[src/rtl/bc_branch_resolver.sv]
// bc_branch_resolver: resolves B-form conditional branches (opcode 16).
// Evaluates BO/BI against CR and CTR, computes the target, maintains the
// architectural CTR and LR, and presents results through a one-deep output
// register with a stall handshake.
//
// Body layout (big-endian field numbering, body bit k = instructionBody_i[25-k]):
//   BO[0:4] = [25:21], BI = [20:16], BD = [15:2], AA = [1], LK = [0]
//
// Optional feature: define BC_BRANCH_STATS_EN to add saturating taken /
// not-taken counters (takenCount_o, notTakenCount_o).
module bc_branch_resolver #(
    parameter int unsigned addressWidth            = 64,
    parameter int unsigned instructionCounterWidth = 64,
    parameter int unsigned opcodeSize              = 6,
    parameter int unsigned bodySize                = 26,
    parameter int unsigned BranchUnitID            = 6,
    parameter int unsigned funcUnitCodeSize        = 3
) (
    input  logic                               clock_i,
    input  logic                               reset_i,
    input  logic                               enable_i,
    output logic                               ready_o,
    input  logic [opcodeSize-1:0]              instructionOpcode_i,
    input  logic [funcUnitCodeSize-1:0]        functionalUnitType_i,
    input  logic [addressWidth-1:0]            instructionAddress_i,
    input  logic [instructionCounterWidth-1:0] instMajId_i,
    input  logic                               is64Bit_i,
    input  logic [bodySize-1:0]                instructionBody_i,
    input  logic [31:0]                        cr_i,
    input  logic                               ctrWrite_i,
    input  logic                               lrWrite_i,
    input  logic [63:0]                        sprData_i,
    output logic                               valid_o,
    input  logic                               stall_i,
    output logic                               taken_o,
    output logic [addressWidth-1:0]            target_o,
    output logic [instructionCounterWidth-1:0] majId_o,
    output logic                               illegal_o,
    output logic [63:0]                        ctr_o,
    output logic [63:0]                        lr_o
`ifdef BC_BRANCH_STATS_EN
    ,
    output logic [31:0]                        takenCount_o,
    output logic [31:0]                        notTakenCount_o
`endif
);

    localparam logic [opcodeSize-1:0]       BcOpcode = opcodeSize'(16);
    localparam logic [funcUnitCodeSize-1:0] BrUnit   = funcUnitCodeSize'(BranchUnitID);

    // In 32-bit mode the upper word of an effective address is zero.
    function automatic logic [63:0] mode_mask(input logic [63:0] a, input logic m64);
        return m64 ? a : {32'h0, a[31:0]};
    endfunction

    // Output and architectural state
    logic                               valid_q, valid_d;
    logic                               taken_q, taken_d;
    logic                               illegal_q, illegal_d;
    logic [addressWidth-1:0]            target_q, target_d;
    logic [instructionCounterWidth-1:0] majid_q, majid_d;
    logic [63:0]                        ctr_q, ctr_d;
    logic [63:0]                        lr_q, lr_d;

    // Decoded fields
    logic [4:0]  bo;
    logic [4:0]  bi;
    logic [13:0] bd;
    logic        aa;
    logic        lk;
    logic        unused_hint;

    // Evaluation
    logic        accept;
    logic        legal;
    logic [63:0] cia64;
    logic [63:0] ctr_dec;
    logic [63:0] ctr_dec_m;
    logic        ctr_ok;
    logic        cond_ok;
    logic        br_taken;
    logic [63:0] bd_ext;
    logic [63:0] tgt_raw;
    logic [63:0] seq_raw;
    logic [63:0] next_target;

    assign ready_o = !(valid_q && stall_i);
    assign accept  = enable_i && ready_o;

    // Field extraction; BO[4] is the prediction hint and has no effect here.
    always_comb begin
        bo          = instructionBody_i[25:21];
        bi          = instructionBody_i[20:16];
        bd          = instructionBody_i[15:2];
        aa          = instructionBody_i[1];
        lk          = instructionBody_i[0];
        unused_hint = bo[0];
    end

    // Condition, count and target evaluation against the pre-cycle CTR.
    always_comb begin
        legal     = (instructionOpcode_i == BcOpcode) && (functionalUnitType_i == BrUnit);
        cia64     = 64'(instructionAddress_i);
        ctr_dec   = ctr_q - 64'd1;
        ctr_dec_m = is64Bit_i ? ctr_dec : {32'h0, ctr_dec[31:0]};
        // BO[n] lives at bo[4-n].
        ctr_ok    = bo[2] | ((ctr_dec_m != 64'd0) ^ bo[1]);
        cond_ok   = bo[4] | (cr_i[bi] == bo[3]);
        br_taken  = legal & ctr_ok & cond_ok;
        bd_ext    = {{48{bd[13]}}, bd, 2'b00};
        tgt_raw   = bd_ext + (aa ? 64'd0 : cia64);
        seq_raw   = cia64 + 64'd4;
        next_target = br_taken ? mode_mask(tgt_raw, is64Bit_i)
                               : mode_mask(seq_raw, is64Bit_i);
    end

    // Next-state for CTR/LR: branch updates take priority over sideband writes.
    always_comb begin
        ctr_d = ctr_q;
        lr_d  = lr_q;
        if (ctrWrite_i) begin
            ctr_d = sprData_i;
        end
        if (lrWrite_i) begin
            lr_d = sprData_i;
        end
        if (accept && legal && !bo[2]) begin
            ctr_d = ctr_dec;
        end
        if (accept && legal && lk) begin
            lr_d = seq_raw;
        end
    end

    // Next-state for the one-deep result register; holds while stalled.
    always_comb begin
        valid_d   = valid_q;
        taken_d   = taken_q;
        illegal_d = illegal_q;
        target_d  = target_q;
        majid_d   = majid_q;
        if (accept) begin
            valid_d   = 1'b1;
            taken_d   = br_taken;
            illegal_d = !legal;
            target_d  = next_target[addressWidth-1:0];
            majid_d   = instMajId_i;
        end else if (ready_o) begin
            valid_d = 1'b0;
        end
    end

    // State registers.
    always_ff @(posedge clock_i or posedge reset_i) begin
        if (reset_i) begin
            valid_q   <= 1'b0;
            taken_q   <= 1'b0;
            illegal_q <= 1'b0;
            target_q  <= '0;
            majid_q   <= '0;
            ctr_q     <= 64'd0;
            lr_q      <= 64'd0;
        end else begin
            valid_q   <= valid_d;
            taken_q   <= taken_d;
            illegal_q <= illegal_d;
            target_q  <= target_d;
            majid_q   <= majid_d;
            ctr_q     <= ctr_d;
            lr_q      <= lr_d;
        end
    end

    assign valid_o   = valid_q;
    assign taken_o   = taken_q;
    assign illegal_o = illegal_q;
    assign target_o  = target_q;
    assign majId_o   = majid_q;
    assign ctr_o     = ctr_q;
    assign lr_o      = lr_q;

`ifdef BC_BRANCH_STATS_EN
    logic [31:0] tcnt_q, tcnt_d;
    logic [31:0] ncnt_q, ncnt_d;

    // Saturating per-outcome counters for legal accepted branches.
    always_comb begin
        tcnt_d = tcnt_q;
        ncnt_d = ncnt_q;
        if (accept && legal) begin
            if (br_taken) begin
                if (tcnt_q != 32'hFFFF_FFFF) tcnt_d = tcnt_q + 32'd1;
            end else begin
                if (ncnt_q != 32'hFFFF_FFFF) ncnt_d = ncnt_q + 32'd1;
            end
        end
    end

    // Counter registers.
    always_ff @(posedge clock_i or posedge reset_i) begin
        if (reset_i) begin
            tcnt_q <= 32'd0;
            ncnt_q <= 32'd0;
        end else begin
            tcnt_q <= tcnt_d;
            ncnt_q <= ncnt_d;
        end
    end

    assign takenCount_o    = tcnt_q;
    assign notTakenCount_o = ncnt_q;
`endif

endmodule

[config.mk]
export PLATFORM = asap7
export DESIGN_NAME = bc_branch_resolver
export DESIGN_NICKNAME = d
export VERILOG_FILES = /design/src/rtl/bc_branch_resolver.sv
export SDC_FILE = /design/constraint.sdc
export NUM_CORES = 1
export LEC_CHECK = 0
export ABC_AREA = 0
export ABC_CLOCK_PERIOD_IN_PS = 490
export BUFFER_PORTS_ARGS = -buffer_cell BUFx3_ASAP7_75t_R
export CAP_MARGIN = 25
export CELL_PAD_IN_SITES_DETAIL_PLACEMENT = 1
export CELL_PAD_IN_SITES_GLOBAL_PLACEMENT = 2
export CORE_MARGIN = 0.5
export CORE_UTILIZATION = 33
export CORNER = BC
export CTS_BUF_LIST = BUFx8_ASAP7_75t_R
export CTS_CLUSTER_SIZE = 30
export DETAILED_ROUTE_END_ITERATION = 7
export PLACE_DENSITY_LB_ADDON = 0.1
export SYNTH_ARGS = -nofsm -noshare
export SYNTH_HDL_FRONTEND = slang
export SYNTH_SLANG_ARGS = --single-unit
[constraint.sdc]
# times in ps, capacitances in fF
create_clock -name clock_i -period 490 [get_ports clock_i]
set_input_delay 0 -clock clock_i [delete_from_list [all_inputs] [get_ports clock_i]]
set_output_delay 0 -clock clock_i [all_outputs]
set_load 1 [all_outputs]
==> results of run 1 <==
-- registers in the layout, indices dropped and copies added (netlist names) --
name / flops
target_o: 64
valid_o: 1
ctr_o: 64
taken_o: 1
majId_o: 64
lr_o: 64
illegal_o: 1
-- how the worst max path moves through the flow --
| stage | from | to | slack, ps | cells past startpoint |
|---|---|---|---|---|
| 5_1_grt | ctr_o[12] | target_o[63] | 0.4 | 13 |
| 3_3_place_gp | ctr_o[12] | target_o[43] | 31 | 12 |
| 4_1_cts | ctr_o[12] | target_o[63] | 15 | 13 |
| 6_report | ctr_o[12] | target_o[63] | 9 | 13 |
| 3_5_place_dp | ctr_o[12] | target_o[43] | 27 | 12 |
| 2_1_floorplan | instructionBody_i[1] | target_o[56] | 3 | 22 |
-- repair_timing --
| action | 4_1_cts | 5_1_grt |
|---|---|---|
| resized for setup | 0 | 1 |
| endpoints found under the setup margin | 0 | 1 |
| hold endpoints to repair | 472 | 65 |
| hold buffers | 720 | 127 |
| setup buffers | 0 | 3 |
-- worst reg2reg max path: stages (launching register included) --
cell,delay (ps)
DFFASRHQNx1,51
AND5x1,42
AND4x2,49
AND4x1,41
AND3x1,24
XNOR2x2,30
OR5x1,33
OR4x1,37
OA211x2,38
NAND2x2,21
BUFx3,37
AO32x1,37
BUFx2,14
AO21x1,11
-- synthesized netlist by cell type (2+ instances only) --
library cell	instances	area (um2)
OR5x1	9	1.05
OA21x2	125	12.8
OAI21x1	12	1.40
AO31x2	8	1.87
MAJx2	4	0.525
OR2x2	30	2.62
AOI221x1	3	0.612
OA22x2	4	0.583
AO221x1	48	7.00
AO22x1	7	0.919
AOI211x1	3	0.525
XOR2x2	39	6.25
BUFx6f	4	0.583
BUFx3	8	0.700
AO32x1	76	8.86
NAND3x1	30	4.81
AND3x1	147	12.9
OR4x1	62	6.33
XNOR2x2	172	27.6
DFFASRHQNx1	259	98.2
AND5x1	55	6.42
BUFx2	224	16.3
AO21x1	255	22.3
AND4x1	87	8.88
AO222x2	9	1.57
NAND2x1	148	12.9
AOI22x1	6	0.875
NOR3x1	8	1.28
NOR2x1	34	2.97
AND2x2	145	12.7
OR3x1	67	5.86
INVx1	352	15.4
AOI21x1	70	8.16
OA211x2	113	13.2
AND5x2	2	0.583
-- through the flow --
stage / cell area (um2) / std cells / power (uW)
floorplan: 338 / 2894 / 1480
global placement: 380 / 3523 / 1780
detailed placement: 380 / 3524 / 1790
CTS: 442 / 4305 / 2720
global route: 452 / 4435 / 2840
finish: 452 / 4435 / 2750
-- cell usage in the layout, fill, tap and decap left out, drive strengths merged, types with 9 or more instances in the layout --
master | synthesis | routed
BUF | 238 | 1474
INV | 352 | 366
DFFASRHQN | 259 | 259
TIEHI | 1 | 259
AO21 | 255 | 255
XNOR2 | 172 | 172
NAND2 | 149 | 149
AND3 | 147 | 147
AND2 | 146 | 146
OA21 | 125 | 125
OA211 | 113 | 113
AND4 | 88 | 88
AO32 | 76 | 76
AOI21 | 70 | 70
OR3 | 67 | 67
OR4 | 62 | 62
AND5 | 57 | 57
AO221 | 48 | 48
XOR2 | 39 | 39
NOR2 | 34 | 34
OR2 | 30 | 30
NAND3 | 30 | 30
OAI21 | 12 | 12
OR5 | 9 | 9
AO222 | 9 | 9
-- area by class of cell --
type | instances | area [um2]
Clock buffer | 47 | 8.22
Clock inverter | 14 | 0.831
Fill cell | 7096 | 533
Inverter | 352 | 15.5
Multi-Input combinational cell | 1786 | 196
Sequential cell | 259 | 98.2
Tap cell | 291 | 8.49
Tie cell | 259 | 11.3
Timing Repair Buffer | 1427 | 113
-- routing by layer --
metal  GRT usage  up-vias  routed length, um
M7             0        -                  2
M6             0        2                  0
M5        0.0316        2                493
M4        0.0279      494               1150
M3         0.279     2295               6190
M2         0.339    18900               5060
M1             -    12000                  -
-- power breakdown --
part | switching (uW) | total (uW) | leakage, uW | internal, uW
clock | 332 | 773 | 0.00763 | 441
sequential | 54.9 | 808 | 0.0304 | 753
combinational | 526 | 1170 | 0.219 | 644
-- logic make-up after synthesis --
kind of cell,after synthesis,synth area share
simple gates,827,0.244
fa+ha+maj,5,0.00223
xor+xnor,211,0.103
flops,259,0.300
buf+inv,590,0.102
other cells,1,0.000134
compound gates,743,0.249
==> summary.txt, run 1 <==
Floorplanning
  • Die area: 1060 um2
  • Row cnt: 116
  • Total I/O pin count: 526
  • Chip Width: 32.5 um
  • Die height: 32.5 um
  • Initial Util: 0.332
  • Placeable core area: 984 um2

Timing
  • Min Hold Slack: 1.35 ps
  • Headroom to the max-slew limit: 0.0596
  • Final WS setup: 8.98 ps
  • Fin Setup TNS: 0 ps
  • Slew Viols, Final: 0
  • Clk_skew: 6.14 ps
  • Setup violators final: 0
  • Worst-margin pin slew: 301 ps
  • Tmin final: 481 ps
  • Peak Freq: 2080 MHz
  • RSZ-0062 raised after global routing: false
  • Final Cycle Share: 0.982
  • Hold violation count in the final report: 0

Routing
  • Routed vias/inst: 7.59
  • DRT Pass-1 Iters: 4
  • DRC viols: 0
  • WL/cell: 2.91 um
  • Final WL: 12,900 um
  • Iteration-0 DRC Markers: 760
  • Post-route ant nets: 0
  • Detailed-route via count: 33,700

Critical path
  • Startpoint Class: flip-flop
  • Crit path max fanout: 31
  • Required time worst endpoint: 539 ps
  • Worst reg-to-reg setup slack: 9 ps
  • R2r startpoint: ctr_o[12]
  • Largest stage delay on the critical path: 51 ps
  • CP arrival: 530 ps
  • CP cell instances: AND5x1 > AND4x2 > AND4x1 > AND3x1 > XNOR2x2 > OR5x1 > OR4x1 > OA211x2 > NAND2x2 > BUFx3 > AO32x1 > BUFx2 > AO21x1
  • CP endpoint kind: flip-flop
  • Top Family by Delay on Critical Path: simple AND/OR/NAND/NOR gates
  • Reg-to-reg critical path endpoint: target_o[63]
  • Crit path max-delay cell type: DFFASRHQNx1
  • Worst Setup Path Type: reg2reg
  • Reg2Reg Depth: 13
  • Buf/Inv on CP: 2

Cells and area
  • Syn-to-layout area delta: 38.1%
  • Final core occ: 0.459
  • Antenna Cells: 0
  • Layout net count: 4,388
  • Layout cell share with drive strength beyond 1: 0.517

GRT
  • Grt total ovfl: 0
  • Vias in the first global route: 30,200
  • GRT Overall Usage: 0.139
  • Global-route wire length before repair: 18,100 um
  • Largest net degree at the start of global routing: 103

Clocking
  • TritonCTS clock tree: done
  • CTS clk-pin slew, worst paths: 11 ps
  • Sink Count: 259
  • Clock latency on the worst-skew pair: 66 ps
  • Root Driver: BUFx8
  • TritonCTS Buffers: 36
  • Clock tree buffer depth: 3
  • H-tree depth: 2

Run status
  • Status: completed

Hold path
  • Hold path depth: 4
  • Min-Delay Path Class: in2reg
  • Hold endpoint: majId_o[36]
  • Hold Path Origin: enable_i

Power and ir drop
  • P per Cell Area: 6090 nW/um2
  • Leakage: 0.257 uW
  • Worst ir drop on vdd: 2.43 mV

Yosys
  • Post-synthesis sequential area ratio: 0.300
  • Main synth FF type: DFFASRHQNx1
  • Synth Register Bits: 259
  • Synthesized instance count: 2,636
  • Synth warn: 1
  • Syn avg cell area: 0.124 um2
  • Synth cell types: 46
  • Post-synth ARST share: 1.00
  • Cell area after synthesis: 327 um2

Place
  • PortBufs: 524
  • Post-Place Worst Slack: 26.5 ps
  • Gpl congestion: 0.618
  • DP HPWL: 9050 um

Flow run
  • Maxcap violations: 0
Power figures use the tool's default switching activity.
==> run 2: changes to the inputs <==
CTS_BUF_LIST = BUFx8_ASAP7_75t_R BUFx16f_ASAP7_75t_R   (was BUFx8_ASAP7_75t_R)
==> run 2 against run 1 <==
Sequential cell count unchanged. Worst hold slack got worse by 1.1 ps. Highest routed layer is now M5. Clock power is 8.9% lower. Largest power group unchanged. Clock skew rose by 5.6 ps. Core utilization increased by 0.66 points.
==> summary.txt, run 2 (same netlist as run 1, synthesis figures left out) <==
Critical path
  • CP endpoint kind: flip-flop
  • CP arrival: 529 ps (about the same)
  • Required time worst endpoint: 542 ps (+4 ps)
  • Startpoint Class: flip-flop
  • Worst Setup Path Type: reg2reg
  • Crit path max fanout: 31 (unchanged)

Routing
  • WL/cell: 2.86 um (-1.7%)
  • Routed vias/inst: 7.49 (-1.3%)
  • Length of routed M3 wiring: 6270 um (+1.4%)
  • Final WL: 12,900 um (+0.23%)
  • Detailed-route via count: 33,900 (+0.57%)
  • Post-route ant nets: 0 (unchanged)
  • M4 routed WL: 1140 um (-0.52%)
  • Wl on M2: 5040 um (-0.38%)
  • DRT Pass-1 Iters: 4 (unchanged)
  • Iteration-0 DRC Markers: 888 (+17%)
  • DRC viols: 0 (unchanged)

GRT
  • Vias in the first global route: 30,000 (-0.63%)
  • Grt total ovfl: 0 (unchanged)
  • GRT Overall Usage: 0.137 (-0.00187)
  • Global-route wire length before repair: 17,900 um (-1.1%)
  • Largest net degree at the start of global routing: 103 (unchanged)

Timing
  • Setup violators final: 0 (unchanged)
  • Fin Setup TNS: 0 ps (unchanged)
  • Final Cycle Share: 0.973 (-0.00824)
  • Slew Viols, Final: 0 (unchanged)
  • Worst-margin pin slew: 303 ps (+2.45 ps)
  • Headroom to the max-slew limit: 0.0519 (-0.00765)
  • Peak Freq: 2100 MHz (+0.85%)
  • RSZ-0062 raised after global routing: false
  • Clk_skew: 11.7 ps (+5.57 ps)
  • Hold violation count in the final report: 0 (unchanged)
  • Tmin final: 477 ps (-4.04 ps)

Clocking
  • Clock latency on the worst-skew pair: 73 ps (+7 ps)
  • CTS clk-pin slew, worst paths: 17 ps (+5 ps)
  • Sink Count: 259 (unchanged)
  • H-tree depth: 1 (-1)
  • Clock tree buffer depth: 3 (unchanged)
  • TritonCTS clock tree: done
  • TritonCTS Buffers: 19 (-47%)
  • Root Driver: BUFx8

Floorplanning
  • Die height: 32.5 um (unchanged)
  • Initial Util: 0.332 (unchanged)
  • Row cnt: 116 (unchanged)
  • Chip Width: 32.5 um (unchanged)
  • Die area: 1060 um2 (unchanged)
  • Placeable core area: 984 um2 (unchanged)
  • Total I/O pin count: 526 (unchanged)

Power and ir drop
  • NetSw: 929 uW (+1.8%)
  • Worst ir drop on vdd: 3.45 mV (+42%)
  • Sequential share of power: 0.298 (+0.004)
  • Combinational share of power: 0.441 (+0.016)
  • P per Cell Area: 5900 nW/um2 (-3.1%)
  • Clock Power Share: 0.260 (-0.021)
  • Cell internal pwr: 1780 uW (-3.4%)
  • Switching share of total power: 0.344 (+0.0116)
  • Leakage: 0.261 uW (+1.7%)

Cells and area
  • Fill cells: 7,115 (+0.27%)
  • Antenna Cells: 0 (unchanged)
  • Finished Layout Cells: 4,520 (+1.9%)
  • Register Area: 98.2 um2 (unchanged)
  • Layout net count: 4,483 (+2.2%)
  • Syn-to-layout area delta: 40.1%
  • Commonest non-fill, non-tap cell in the layout: BUFx2
  • Commonest cells after routing, fill and taps aside: BUFx2 (959), BUFx3 (571), INVx1 (352)
  • Area of the multi-input gates: 196 um2 (unchanged)
  • Layout cell share with drive strength beyond 1: 0.528 (+0.0111)

Place
  • PortBufs: 524 (unchanged)
  • Placed Cells: 3,524 (unchanged)
  • Gpl congestion: 0.618 (unchanged)
  • DP HPWL: 9050 um (unchanged)

Hold path
  • Min-Delay Path Class: in2reg

Flow run
  • Maxcap violations: 0 (unchanged)

Run status
  • Status: completed
## run 2: area by class of cell
| class | instances | share of cell area |
|---|---|---|
| tie | 259 | 0.0247 |
| clock buffer | 21 | 0.0131 |
| tap | 291 | 0.0185 |
| multi-input combinational | 1786 | 0.428 |
| inverter | 352 | 0.0338 |
| sequential | 259 | 0.214 |
| timing repair buffer | 1539 | 0.265 |
| clock inverter | 13 | 0.00293 |
## run 2: worst paths after layout
kind | from | to | slack, ps | depth (start not counted)
setup / recovery | ctr_o[15] | target_o[63] | 13 | 13
hold / removal | sprData_i[49] | lr_o[49] | 0.2 | 7
setup reg to reg | ctr_o[15] | target_o[63] | 13 | 13
hold reg to reg | illegal_o | illegal_o | 41 | 1
max in group asynchronous | reset_i | target_o[61] | 335 | 9
min in group asynchronous | reset_i | majId_o[43] | 17 | 8
## run 2: worst max-delay path, cell delays in order (launching register included)
cell,delay [ps]
DFFASRHQNx1,52
AND5x1,42
AND4x2,49
AND5x2,41
AND3x1,23
XNOR2x2,26
OR5x1,31
OR4x1,35
OA211x2,35
NAND2x2,21
BUFx4f,28
AO32x1,25
BUFx2,14
AO21x1,11
## run 2: metal layers
metal  vias up  part of all wire  global-route usage
M1       12200                 -                   -
M2       19000              0.39               0.336
M3        2310              0.49               0.279
M4         447             0.088              0.0258
M5           0             0.036              0.0258
M6           0                 0                   0
M7           -                 0                   0
## run 2: power groups by stage
stage / Clock (uW) / Combinational (uW) / Sequential, uW
after floorplan: 0 / 662 / 816
after global placement: 0 / 965 / 818
after detailed placement: 0 / 969 / 819
after CTS: 712 / 1130 / 805
after global routing: 734 / 1240 / 811
final: 704 / 1190 / 807
## run 2: what timing repair did
action,4_1_cts,5_1_grt
setup buffers,0,3
hold endpoints to repair,498,120
resized for setup,0,2
hold buffers,712,247
endpoints found under the setup margin,0,4
## run 2: per-stage QoR
stage	worst slack (ps)	hold WS [ps]	instance area, um2	total power (uW)	utilization
6_report	13.0	0.197	458	2700	0.465
5_1_grt	4.60	0.482	458	2780	0.465
4_1_cts	7.69	-31.3	440	2650	0.447
3_5_place_dp	26.5	11.0	380	1790	0.387
3_3_place_gp	31.5	11.0	380	1780	0.386
2_1_floorplan	2.70	0.907	338	1480	-
==> run 3: changes to the inputs <==
MAX_ROUTING_LAYER = M5   (was default)
==> run 3 against run 2 <==
The flow now finishes with violations (negative hold slack). Maximum frequency decreased by 0.27%. Largest cell class unchanged. First-iteration DRC count decreased by 18%. Via count decreased by 1.5%. Global-route usage increased by 4.0 points. Critical path type unchanged. Worst hold slack got worse by 1.8 ps. Core utilization decreased by 0.52 points. Final cell count decreased by 1.4%. Clock skew decreased by 4.5 ps. Register-to-register slack about the same. Total power decreased by 3.1%. Setup slack got worse by 1.3 ps. Non-clock buffer count decreased by 56.
==> summary.txt, run 3 (same netlist as run 1, synthesis figures left out) <==
Run status
  • Status: complete, but fails checks
  • Violated checks: negative hold slack

Hold path
  • Hold Path Origin: enable_i
  • Hold path depth: 4 (-3)
  • Hold endpoint: majId_o[37]
  • Min-Delay Path Class: in2reg

Critical path
  • Worst reg-to-reg setup slack: 12 ps (about the same)
  • CP most frequent cell: OR4x1
  • CP arrival: 531 ps (+2 ps)
  • Worst Setup Path Type: reg2reg
  • Crit path max fanout: 30 (-3.2%)
  • Required time worst endpoint: 543 ps (about the same)
  • Reg-to-reg critical path endpoint: target_o[48]
  • R2r startpoint: ctr_o[0]
  • CP cell instances: AND5x2 > BUFx3 > AND3x1 > AND3x1 > XNOR2x2 > OR4x1 > OR4x1 > OR4x1 > OA211x2 > NAND2x2 > BUFx3 > AO32x1 > AO21x1 > BUFx2
  • Crit path max-delay cell type: DFFASRHQNx1
  • Reg2Reg Depth: 14 (+1)
  • Largest stage delay on the critical path: 58 ps (+7 ps)
  • Startpoint Class: flip-flop
  • CP endpoint kind: flip-flop

Floorplanning
  • Die height: 32.5 um (unchanged)
  • Die area: 1060 um2 (unchanged)
  • Initial Util: 0.332 (unchanged)
  • Placeable core area: 984 um2 (unchanged)
  • Chip Width: 32.5 um (unchanged)
  • Row cnt: 116 (unchanged)
  • Total I/O pin count: 526 (unchanged)

Place
  • Post-DP Area: 381 um2 (about the same)
  • Post-Place Worst Slack: 22.7 ps (-3.90 ps)
  • Gpl congestion: 0.698 (+13%)
  • DP HPWL: 9060 um (about the same)
  • PortBufs: 524 (unchanged)

Timing
  • Hold violation count in the final report: 1 (+1)
  • Fin Setup TNS: 0 ps (unchanged)
  • Setup violators final: 0 (unchanged)
  • Clk_skew: 7.20 ps (-4.52 ps)
  • Final WS setup: 11.7 ps (-1.28 ps)
  • RSZ-0062 raised after global routing: false
  • Peak Freq: 2090 MHz (-0.27%)
  • Min Hold Slack: -1.56 ps (-1.76 ps)
  • Tmin final: 478 ps (+1.28 ps)
  • Final Cycle Share: 0.976 (+0.00261)
  • Worst-margin pin slew: 234 ps (-69.8 ps)
  • Slew Viols, Final: 0 (unchanged)
  • Headroom to the max-slew limit: 0.270 (+0.218)

Routing
  • Detailed-route via count: 33,400 (-1.5%)
  • Wl on M2: 5080 um (+0.83%)
  • Iteration-0 DRC Markers: 729 (-18%)
  • Final WL: 12,800 um (-1.1%)
  • DRT Pass-1 Iters: 4 (unchanged)
  • WL/cell: 2.86 um (+0.25%)
  • DRC viols: 0 (unchanged)
  • Length of routed M3 wiring: 6100 um (-2.7%)
  • M4 routed WL: 1140 um (about the same)
  • Post-route ant nets: 0 (unchanged)
  • Routed vias/inst: 7.48 (about the same)

GRT
  • Vias in the first global route: 29,700 (-0.87%)
  • Largest net degree at the start of global routing: 100 (-2.9%)
  • Grt total ovfl: 0 (unchanged)
  • GRT Overall Usage: 0.177 (+0.0404)
  • Global-route wire length before repair: 17,800 um (-0.35%)

Clocking
  • TritonCTS clock tree: done
  • Clock tree buffer depth: 3 (unchanged)
  • TritonCTS Buffers: 17 (-2)
  • Root Driver: BUFx8
  • H-tree depth: 1 (unchanged)
  • Sink Count: 259 (unchanged)
  • CTS clk-pin slew, worst paths: 14 ps (-3 ps)
  • Clock latency on the worst-skew pair: 68 ps (-5 ps)

Cells and area
  • Register Area: 98.2 um2 (unchanged)
  • Area of the multi-input gates: 196 um2 (unchanged)
  • Layout cell share with drive strength beyond 1: 0.521 (-0.00702)
  • Commonest cells after routing, fill and taps aside: BUFx2 (898), BUFx3 (573), INVx1 (352)
  • Antenna Cells: 0 (unchanged)
  • Final Cell Area: 453 um2 (-1.1%)
  • Final core occ: 0.460 (-0.00520)
  • Syn-to-layout area delta: 38.5%
  • Fill cells: 7,013 (-1.4%)
  • Commonest non-fill, non-tap cell in the layout: BUFx2
  • Layout net count: 4,425 (-1.3%)

Power and ir drop
  • Worst ir drop on vdd: 2.79 mV (-19%)
  • Leakage: 0.258 uW (-1.1%)
  • P per Cell Area: 5780 nW/um2 (-2.0%)

Flow run
  • Maxcap violations: 0 (unchanged)
==> run 3: cell type report <==
| class | instances | area share |
|---|---|---|
| inverter | 352 | 0.0342 |
| multi-input combinational | 1786 | 0.433 |
| sequential | 259 | 0.217 |
| timing repair buffer | 1483 | 0.259 |
| clock buffer | 18 | 0.0115 |
| clock inverter | 10 | 0.00180 |
| tap | 291 | 0.0187 |
| tie | 259 | 0.0250 |
==> run 3: through the flow <==
step,total power (uW),hold slack [ps],cells
4_1_cts,2580,-26.2,4263
3_5_place_dp,1790,15.5,3524
2_1_floorplan,1480,0.907,2894
6_report,2620,-1.56,4458
3_3_place_gp,1780,15.2,3523
5_1_grt,2700,-4.39,4458
==> run 3: worst max-delay path, delay by kind of cell, from the launching register on <==
| family | cells | cell delay (ps) |
|---|---|---|
| and+or+nand+nor | 7 | 208 |
| AOI/OAI and AO/OA | 3 | 75 |
| buffers and inverters | 3 | 74 |
| DFF | 1 | 58 |
| xor gates and xnor gates | 1 | 32 |
==> run 3: routing by layer <==
layer,share of wire,up-vias,GRT usage
M7,0,-,-
M6,0,0,-
M4,0.089,432,0.0276
M5,0.035,0,0.0263
M1,-,12000,-
M2,0.40,18700,0.337
M3,0.48,2185,0.274
==> run 3: report_power, final <==
| part | total [uW] | internal (uW) | switching [uW] |
|---|---|---|---|
| clock network | 631 | 310 | 321 |
| registers | 806 | 751 | 55.3 |
| logic | 1180 | 654 | 529 |
| total | 2620 | 1710 | 906 |
==> run 3: worst max path at each step <==
stage                         start      endpoint  slack [ps]  cells after the start
6_report                   ctr_o[0]  target_o[48]          12                     14
3_5_place_dp              ctr_o[12]  target_o[29]          23                     12
5_1_grt                    ctr_o[3]  target_o[48]           4                     14
2_1_floorplan  instructionBody_i[1]  target_o[56]           3                     22
3_3_place_gp              ctr_o[12]  target_o[29]          26                     12
4_1_cts                   ctr_o[12]  target_o[63]          10                     13
==> run 3: what timing repair did <==
action,in CTS,in global routing
hold buffers,711,188
setup buffers,0,7
hold endpoints to repair,330,99
setup endpoints to repair,0,11
